**src/rtl/riscv_pkg.sv**
```systemverilog
// riscv_pkg: shared RV64 encoding constants for the instruction encoder and
// the opcode decoder.
//   opcode constants, funct3/funct7 fields, command-kind encoding,
//   encoder FSM state type and a 12-bit immediate range helper.
package riscv_pkg;

  localparam logic [6:0] OP_RTYPE  = 7'b0110011;
  localparam logic [6:0] OP_ITYPE  = 7'b0010011;
  localparam logic [6:0] OP_LOAD   = 7'b0000011;
  localparam logic [6:0] OP_STORE  = 7'b0100011;
  localparam logic [6:0] OP_BRANCH = 7'b1100011;

  localparam logic [2:0] F3_ADD_SUB = 3'b000;
  localparam logic [2:0] F3_AND     = 3'b111;
  localparam logic [2:0] F3_OR      = 3'b110;
  localparam logic [2:0] F3_DOUBLE  = 3'b011;
  localparam logic [2:0] F3_BEQ     = 3'b000;

  localparam logic [6:0] F7_BASE = 7'b0000000;
  localparam logic [6:0] F7_SUB  = 7'b0100000;

  typedef enum logic [2:0] {
    KIND_ADD  = 3'd0,
    KIND_SUB  = 3'd1,
    KIND_AND  = 3'd2,
    KIND_OR   = 3'd3,
    KIND_ADDI = 3'd4,
    KIND_LD   = 3'd5,
    KIND_SD   = 3'd6,
    KIND_BEQ  = 3'd7
  } cmd_kind_e;

  typedef enum logic [1:0] {
    ST_IDLE  = 2'd0,
    ST_WRITE = 2'd1,
    ST_FULL  = 2'd2
  } enc_state_e;

  // A 13-bit signed value fits in 12 bits when its top two bits agree.
  function automatic logic fits_imm12(input logic [12:0] imm);
    return imm[12] == imm[11];
  endfunction

endpackage

```
**src/rtl/instr_pack.sv**
```systemverilog
// instr_pack: combinational packer from a compact command to a 32-bit RV64 word.
//   kind            in  command kind (add/sub/and/or/addi/ld/sd/beq)
//   rd, rs1, rs2    in  register fields
//   imm             in  13-bit signed immediate (beq byte offset, others 12-bit)
//   word            out encoded instruction, unused fields zero
//   illegal         out immediate out of range or misaligned branch target
module instr_pack
  import riscv_pkg::*;
(
  input  cmd_kind_e   kind,
  input  logic [4:0]  rd,
  input  logic [4:0]  rs1,
  input  logic [4:0]  rs2,
  input  logic [12:0] imm,
  output logic [31:0] word,
  output logic        illegal
);

  always_comb begin
    word    = '0;
    illegal = 1'b0;
    case (kind)
      KIND_ADD:  word = {F7_BASE, rs2, rs1, F3_ADD_SUB, rd, OP_RTYPE};
      KIND_SUB:  word = {F7_SUB,  rs2, rs1, F3_ADD_SUB, rd, OP_RTYPE};
      KIND_AND:  word = {F7_BASE, rs2, rs1, F3_AND,     rd, OP_RTYPE};
      KIND_OR:   word = {F7_BASE, rs2, rs1, F3_OR,      rd, OP_RTYPE};
      KIND_ADDI: begin
        word    = {imm[11:0], rs1, F3_ADD_SUB, rd, OP_ITYPE};
        illegal = !fits_imm12(imm);
      end
      KIND_LD: begin
        word    = {imm[11:0], rs1, F3_DOUBLE, rd, OP_LOAD};
        illegal = !fits_imm12(imm);
      end
      KIND_SD: begin
        word    = {imm[11:5], rs2, rs1, F3_DOUBLE, imm[4:0], OP_STORE};
        illegal = !fits_imm12(imm);
      end
      KIND_BEQ: begin
        // B-type scatters the offset; bit 0 is implicit and must be zero.
        word    = {imm[12], imm[10:5], rs2, rs1, F3_BEQ, imm[4:1], imm[11], OP_BRANCH};
        illegal = imm[0];
      end
      default: ;
    endcase
  end

endmodule

```
**src/rtl/instr_encoder.sv**
```systemverilog
// instr_encoder: accepts compact commands over valid/ready, encodes them and
// writes them to instruction memory at an auto-incrementing word address.
//   clk, rst        clock, async active-high reset
//   clear           restart loading at address 0
//   cmd_*           command handshake and fields
//   imem_we/addr/wdata  instruction-memory write port (addr/wdata hold)
//   err             one-cycle pulse on a rejected command
//   full            every word of imem written
//   count           words written since reset/clear (saturates at depth)
//
// state | meaning
// IDLE  | ready for a command
// WRITE | strobing the encoded word into imem
// FULL  | imem filled, commands held off until clear
module instr_encoder
  import riscv_pkg::*;
#(
  parameter int ADDR_W = 8
) (
  input  logic              clk,
  input  logic              rst,
  input  logic              clear,
  input  logic              cmd_valid,
  output logic              cmd_ready,
  input  logic [2:0]        cmd_kind,
  input  logic [4:0]        cmd_rd,
  input  logic [4:0]        cmd_rs1,
  input  logic [4:0]        cmd_rs2,
  input  logic [12:0]       cmd_imm,
  output logic              imem_we,
  output logic [ADDR_W-1:0] imem_addr,
  output logic [31:0]       imem_wdata,
  output logic              err,
  output logic              full,
  output logic [ADDR_W:0]   count
);

  enc_state_e        state_q, state_d;
  logic [ADDR_W-1:0] ptr_q;
  logic [31:0]       word;
  logic              illegal;
  logic              xfer;

  instr_pack u_pack (
    .kind    (cmd_kind_e'(cmd_kind)),
    .rd      (cmd_rd),
    .rs1     (cmd_rs1),
    .rs2     (cmd_rs2),
    .imm     (cmd_imm),
    .word    (word),
    .illegal (illegal)
  );

  assign xfer = cmd_valid && cmd_ready;

  always_ff @(posedge clk or posedge rst) begin
    if (rst) state_q <= ST_IDLE;
    else     state_q <= state_d;
  end

  always_comb begin
    state_d = state_q;
    case (state_q)
      ST_IDLE:  if (!clear && xfer && !illegal) state_d = ST_WRITE;
      ST_WRITE: state_d = (!clear && ptr_q == '1) ? ST_FULL : ST_IDLE;
      ST_FULL:  if (clear) state_d = ST_IDLE;
      default:  state_d = ST_IDLE;
    endcase
  end

  // rst gates ready so nothing can be accepted while reset is held.
  always_comb begin
    cmd_ready = (state_q == ST_IDLE) && !clear && !rst;
    imem_we   = (state_q == ST_WRITE);
    full      = (state_q == ST_FULL);
  end

  always_ff @(posedge clk or posedge rst) begin
    if (rst) begin
      ptr_q      <= '0;
      count      <= '0;
      imem_addr  <= '0;
      imem_wdata <= '0;
      err        <= 1'b0;
    end else begin
      err <= xfer && illegal;
      if (xfer && !illegal) begin
        imem_addr  <= ptr_q;
        imem_wdata <= word;
      end
      // A clear during WRITE lets the strobe finish but wins over the increment.
      if (clear) begin
        ptr_q <= '0;
        count <= '0;
      end else if (state_q == ST_WRITE) begin
        ptr_q <= ptr_q + 1'b1;
        count <= count + 1'b1;
      end
    end
  end

endmodule

```
**config.mk**
```make
export PLATFORM = asap7
export DESIGN_NAME = instr_encoder
export DESIGN_NICKNAME = d
export VERILOG_FILES = /design/src/rtl/riscv_pkg.sv /design/src/rtl/instr_pack.sv /design/src/rtl/instr_encoder.sv
export SDC_FILE = /design/constraint.sdc
export NUM_CORES = 1
export LEC_CHECK = 0
export BUFFER_PORTS_ARGS = -buffer_cell BUFx2_ASAP7_75t_R
export CAP_MARGIN = 25
export CORE_ASPECT_RATIO = 1.5
export CORE_MARGIN = 1
export CORE_UTILIZATION = 35
export CORNER = BC
export CTS_CLUSTER_DIAMETER = 50
export DETAILED_ROUTE_END_ITERATION = 12
export PLACE_DENSITY_LB_ADDON = 0.25
export SLEW_MARGIN = 10
export SYNTH_ARGS = -nofsm -noshare
export SYNTH_HDL_FRONTEND = slang
export SYNTH_SLANG_ARGS = --single-unit
```
**constraint.sdc**
```tcl
# times in ps, capacitances in fF
create_clock -name clk -period 1080 [get_ports clk]
set_input_delay 324 -clock clk [delete_from_list [all_inputs] [get_ports clk]]
set_output_delay 324 -clock clk [all_outputs]
set_load 10 [all_outputs]
```
Word-level counts from Yosys, hierarchy flattened
Cells that the tools add are included.
W data, S select, Z words.
Word-level totals
  register bits: 60
  output and inout bits: 53
  logic and storage cells: 48
Operators by class
  add/subtract/negate cells: 2
  equality and inequality tests: 13
  mux-type cells: 10
  reductions and logical operators: 17
Operators with widths (count)
  $pmux W32 S8: 1
  $mux W9: 2
  $mux W8: 2
  $eq A3 B3 Y1 const B: 4
  $add A9 B1 Y9 const B: 1
  $add A8 B1 Y8 const B: 1
  $eq A8 B8 Y1 const B: 1
  $logic_and A1 B1 Y1: 8
  $eq A3 B2 Y1 const B: 2
  $mux W2: 3
  $pmux W2 S3: 1
  $logic_not A1 Y1: 4
  $ne A2 B2 Y1 const B: 2
  $eq A3 B1 Y1 const B: 1
  $logic_not A3 Y1: 1
  $reduce_or A3 Y1: 1
  $eq A2 B1 Y1 const B: 1
  $eq A2 B2 Y1 const B: 1
  $logic_not A2 Y1: 1
  $pmux W1 S2: 1
  $reduce_and A2 Y1: 1
  $reduce_bool A2 Y1: 1
  $eq A1 B1 Y1: 1

Logic depth before layout (Yosys ltp)
Gate-level depths: netlist of the first run.
  depth in word-level cells: 8
  depth in mapped cells: 8
  gate-level depth less buffers: 4

Modules after synthesis
Synthesis of the first run repeated with hierarchy kept, for this count alone.
Unflattened totals
  cells, all modules: 338
  area, all modules: 46.846 um^2
By module, submodules not included
  instr_encoder: instances 1, cells each 276, area each 41.130 um^2, seq. area each 22.745 um^2
  instr_pack: instances 1, cells each 62, area each 5.715 um^2, seq. area each 0.000 um^2

Worst setup path after synthesis of the first run
OpenSTA, ideal clock, no wires.
  path type: input -> output
  start: input rst
  end: output cmd_ready
  arrival time: 511.9 ps
  path slack: 244.1 ps
  stages: 2
  path buffers: 0
  cell sequence: INVx1 -> AND4x1
On the way
  longest elaborated chain between the ends: 2
RTL lines
  from (decl): RTL line instr_encoder.sv:21  | input logic rst,
  $logic_not A1 Y1 (no source line)
  $logic_and A1 B1 Y1: RTL line instr_encoder.sv:73  | cmd_ready = (state_q == ST_IDLE) && !clear && !rst;
  to (decl): RTL line instr_encoder.sv:24  | output logic cmd_ready,
No other way between the ends.

Worst setup path after layout of the first run
Same ends and word-level chain as after synthesis.

==> results of run 1 <==
## per-layer routing
layer	wire, um	vias up	track usage (%)
M3	508	183	14.5
M5	53	0	2.95
M1	-	1276	-
M6	0	0	0
M2	320	1793	11.9
M4	80	67	2.69
M7	0	-	0
## cell usage in the layout, fill, tap and decap left out, types with 2 or more instances in the layout
master / instances
BUFx2: 87
INVx1: 65
DFFASRHQNx1: 57
TIEHIx1: 57
OA21x2: 31
AO21x1: 18
AO211x2: 14
AO221x1: 14
OR2x2: 11
AND3x1: 10
OR4x1: 10
OAI21x1: 10
AND2x2: 10
OR3x1: 9
BUFx4: 9
XNOR2x2: 6
NAND2x1: 5
OR5x1: 5
NOR2x1: 5
INVx2: 3
AND4x1: 3
BUFx8: 3
AOI21x1: 2
OA211x2: 2
TIELOx1: 2
BUFx12: 2
BUFx10: 2
## cell type report
cell class	count	share of cell area, %
Clock inverter	1	0.124
Inverter	68	5.15
Tie cell	59	4.40
Multi-Input combinational cell	169	33.5
Tap cell	104	5.17
Clock buffer	15	3.11
Sequential cell	57	36.9
Timing Repair Buffer	88	11.7
## path summary, 6_finish.rpt
check	start	end	slack, ps	depth (start not counted)
min reg2reg	imem_wdata[29]	imem_wdata[29]	39	1
min	imem_wdata[29]	imem_wdata[29]	39	1
max in group asynchronous	rst	imem_addr[6]	721	2
min in group asynchronous	rst	err	321	2
max reg2reg	state_q[0]	imem_wdata[16]	792	6
max	rst	cmd_ready	281	4
## cells by family (layout without fill, tap and decap cells)
group / count (synthesis) / count (layout) / share of synthesized area [%]
simple gates: 69 / 69 / 13.7
compound gates: 93 / 93 / 26.0
other cells: 2 / 59 / 0.187
buf+inv: 94 / 172 / 11.5
flops: 57 / 57 / 46.2
xor+xnor: 7 / 7 / 2.40
## report_power, final
part           internal, mW  switching (mW)  total, mW  leakage (nW)
combinational        0.0292          0.0685     0.0978          18.8
sequential           0.0777         0.00490     0.0826          6.41
clock                0.0411          0.0279     0.0690          1.51
total                 0.148           0.101      0.249          26.8
## state kept, by name (all words and copies together), names as in the netlist
register	count
ptr_q	8
imem_addr	8
state_q	2
imem_wdata	29
err	1
count	9
==> metrics.txt, run 1 <==
cts repair resizes=0; kind of cell adding the most delay to the critical path=buffers and inverters; largest net degree at the start of global routing=59; area leader, netlist=DFFASRHQNx1; vias in the first global route=3286; Crit. End Element=output port; I/O Buffers=85; Util after Layout=44.4%; Cell variety after synth=30; Max-Cap Viols=0; worst min-delay path category=reg -> reg; hold_ws=38.7 ps; Slew HR=33.8%; die height=16.2 um; post-synthesis sequential area ratio=46.2%; Core ar.=132 um2; Seq cells post-synth=57; post-CTS setup buffer count=0; CTS clk-pin slew, worst paths=14 ps; most used flip-flop cell after synthesis=DFFASRHQNx1; Worst-Margin Slew=212 ps; post-route ant nets=0; Site Rows=52; Area Overhead vs Synth=25.5%; worst path bufs/invs=3; global route overflow=0; worst path cell trace=BUFx2 > INVx2 > AND4x1 > BUFx2; outcome=finished, final reports clean; Post-Syn Area=46.7 um2; Mean Syn Cell Area=0.145 um2; Via-to-Cell Ratio=5.92; sequential cell area=21.6 um2; worst setup margin=281 ps; Multi-input gate area=19.7 um2; filler instances=746; TNS Setup=0 ps; Synth top area share=46.2%; Leak Pwr=26.8 nW; Die W=11.4 um; CTS tree=done; RSZ-0062 raised after global routing=false; clock insertion delay at the later pin of the skew report=45 ps; final wirelength=962 um; achievable frequency=1250 MHz; critical path arrival=475 ps; I/O Pins=88; crit path launch type=input pin; crit path kind=in -> out; clock skew=2.42 ps; Root Buffer=BUFx4; first-pass GRT wire length=1.56 mm; Setup-failing EPs final=0; maximum VDD drop=0.000784 V; RD Place Congestion=0.542; Overall Power=0.249 mW; DRT Pass-1 Iters=4; fraction of layout cells with a size suffix above 1=40.3%; Starting Density=35.4%; commonest cells in the netlist=INVx1, DFFASRHQNx1, OA21x2, AO21x1, BUFx2; cell count after synthesis=322; Worst EP required=756 ps; hold_buf cts=0; total CTS buffers=9; nets@finish=487; crit share post-route=74.0%; number of failing hold endpoints at the final stage=0; Post-Layout Cell Count=561; top cells by area, synth=DFFASRHQNx1, AO211x2, OA21x2, INVx1, AO221x1; most frequent CP cell=BUFx2; Remaining DRCs=0; wire per inst=1.71 um; CP max-delay cell=INVx2; Slew Viols, Final=0; clock sinks=57; Power Density=4250 nW/um2; pre-CTS setup slack=278 ps; Ys Warns=1; Detailed Route Iter0 Violations=126; ys async rst share=100%; CP peak stage delay=69 ps; total number of vias=3319; DP HPWL=711 um; dpl cells=544; Cell Area, Placed=56.5 um2; die area=185 um2; clock buffer depth=2; gr usage total=6.57%; most common cell in the netlist=INVx1; fin crit period=799 ps; # diodes=0; fin area=58.6 um2; CP max FO=58; H-tree Lvls=3
Note: power is estimated with default switching activity, not from simulation.
==> run 2, diff against run 1 <==
--- a/config.mk
+++ b/config.mk
@@ -5,6 +5,7 @@
 export SDC_FILE = /design/constraint.sdc
 export NUM_CORES = 1
 export LEC_CHECK = 0
+export ABC_AREA = 1
 export BUFFER_PORTS_ARGS = -buffer_cell BUFx2_ASAP7_75t_R
 export CAP_MARGIN = 25
 export CORE_ASPECT_RATIO = 1.5
==> constraint.sdc (replaced) <==
# times in ps, capacitances in fF
create_clock -name clk -period 730 [get_ports clk]
set_input_delay 219 -clock clk [delete_from_list [all_inputs] [get_ports clk]]
set_output_delay 219 -clock clk [all_outputs]
set_load 10 [all_outputs]
==> run 2 against run 1 <==
  * Non-clock buffer count fell by 1
  * Area after synthesis rose by 1.6%
  * Combinational power rose by 37%
  * First-iteration DRC count fell by 40%
  * Global-route usage fell by 0.091 points
  * Total power rose by 32%
  * Register-to-register slack got worse by 350 ps
  * Clock skew fell by 0.23 ps
  * Utilization fell by 0.33 points
  * Count of clock-buffer cells in the layout fell by 3
  * Worst setup slack got worse by 100 ps
  * Die area rose by 1.3%
==> metrics.txt, run 2 <==
DRT M2 WL=315 um; Worst-Margin Slew=169 ps; Largest regs=imem_wdata (29), count (9); largest net degree at the start of global routing=58; post-route ant nets=0; Root Buffer=BUFx4; I/O Pins=88; RSZ-0062 raised after global routing=false; Via-to-Cell Ratio=5.55; Cell Area, Placed=57.0 um2; cell count after synthesis=346; maximum VDD drop=0.00132 V; critical path arrival=332 ps; Remaining DRCs=0; Power Density=5630 nW/um2; TNS Setup=0 ps; post-CTS setup buffer count=0; Detailed Route Iter0 Violations=75; total number of vias=3262; Slew Viols, Final=0; # diodes=0; hold_buf cts=0; Seq cells post-synth=57; Post-Layout Cell Count=588; fin crit period=551 ps; Worst EP required=511 ps; post-synthesis sequential area ratio=45.5%; gr usage total=6.48%; wire per inst=1.59 um; most common cell after layout, fill and taps aside=BUFx2; Area Overhead vs Synth=23.3%; Die W=11.5 um; CTS clk-pin slew, worst paths=13 ps; worst min-delay path category=reg -> reg; crit path kind=in -> out; Site Rows=52; nets@finish=518; achievable frequency=1810 MHz; Starting Density=35.8%; global route overflow=0; number of flip-flops in the largest register=29; area leader, netlist=DFFASRHQNx1; pre-CTS setup slack=180 ps; Post-Syn Area=47.5 um2; crit share post-route=75.5%; Core ar.=133 um2; fraction of layout cells with a size suffix above 1=24.2%; clock skew=2.19 ps; Mean Syn Cell Area=0.137 um2; fin area=58.5 um2; clock sinks=57; Leak Pwr=24.6 nW; clock insertion delay at the later pin of the skew report=45 ps; dpl cells=576; Ys Warns=1; most common cell in the netlist=INVx1; Setup-failing EPs final=0; clock buffer depth=2; CTS tree=done; outcome=finished, final reports clean; ys async rst share=100%; M4 routed WL=58 um; H-tree Lvls=3; vias in the first global route=3307; die height=16.3 um; commonest cells in the netlist=INVx1, OAI21x1, DFFASRHQNx1, NOR2x1, NAND2x1; Slew HR=47.2%; CP max FO=12; DRT Pass-1 Iters=3; worst setup path startpoint=clear; crit path launch type=input pin; Critical R2R Launch=state_q[0]; DP HPWL=687 um; Hold Startpoint=ptr_q[6]; RD Place Congestion=0.529; top cells by area, synth=DFFASRHQNx1, OAI21x1, INVx1, NOR2x1, NAND2x1; Cell variety after synth=31; worst setup margin=179 ps; number of failing hold endpoints at the final stage=0; Synth top area share=45.5%; final wirelength=935 um; Util after Layout=44.1%; most frequent cells in the layout=BUFx2, INVx1, OAI21x1; Biggest register=imem_wdata; Max-Cap Viols=0; I/O Buffers=85; M3 WL=491 um; die area=187 um2; most used flip-flop cell after synthesis=DFFASRHQNx1; cts repair resizes=0; total CTS buffers=9; Crit. End Element=output port; first-pass GRT wire length=1.54 mm
-- run 2: cell types whose count changed in the layout (fill, tap and decap cells not counted), moves of 6 or more --
cell	change
OAI21x1	+66
XNOR2x2	-6
OR3x1	-8
AO221x1	-14
OR4x1	-8
OR2x2	-9
AO211x2	-14
AND2x2	-8
NOR2x1	+20
INVx1	+17
OA21x2	-27
NAND2x1	+19
-- run 2: area by class of cell --
| cell class | count | area (um2) |
|---|---|---|
| Fill cell | 709 | 74.2 |
| Sequential cell | 57 | 21.6 |
| Multi-Input combinational cell | 185 | 19.7 |
| Timing Repair Buffer | 87 | 6.37 |
| Inverter | 84 | 3.70 |
| Tap cell | 104 | 3.03 |
| Tie cell | 59 | 2.58 |
| Clock buffer | 12 | 1.50 |
-- run 2: logic make-up after synthesis --
logic type	synth area share, %
XOR/XNOR	0.676
AND/OR/NAND/NOR	14.9
AO/OA/AOI/OAI	26.0
other	0.184
buffers and inverters	12.7
flip-flops	45.5
-- run 2: final timing paths --
path                            depth (start not counted)  slack (ps)            end
worst max-delay path                                    4         179      cmd_ready
worst min-delay path                                    1          38   imem_addr[6]
worst max register to register                          6         439   imem_addr[0]
worst min register to register                          1          38   imem_addr[6]
max in group asynchronous                               3         487  imem_wdata[7]
min in group asynchronous                               3         214       count[6]
-- run 2: stage by stage --
step,power [mW],hold slack (ps)
finish,0.329,37.6
CTS,0.332,37.2
global route,0.341,39.2
floorplan,0.220,36.0
global placement,0.242,37.6
detailed placement,0.243,37.5
-- run 2: critical path: stages --
cell and delay, ps:
BUFx2 18, INVx1 40, AND3x1 26, BUFx2 26
-- run 2: power breakdown --
part / internal (mW) / switching [mW]
combinational: 0.0336 / 0.100
clock: 0.0507 / 0.0390
sequential: 0.101 / 0.00456
-- run 2: routing by layer --
layer | track usage (%) | vias up | part of all wire [%]
M7 | 0 | - | 0
M6 | 0 | 0 | 0
M5 | 4.13 | 0 | 7.5
M4 | 1.69 | 72 | 6.2
M3 | 13.7 | 141 | 53
M2 | 12.2 | 1762 | 34
M1 | - | 1287 | -
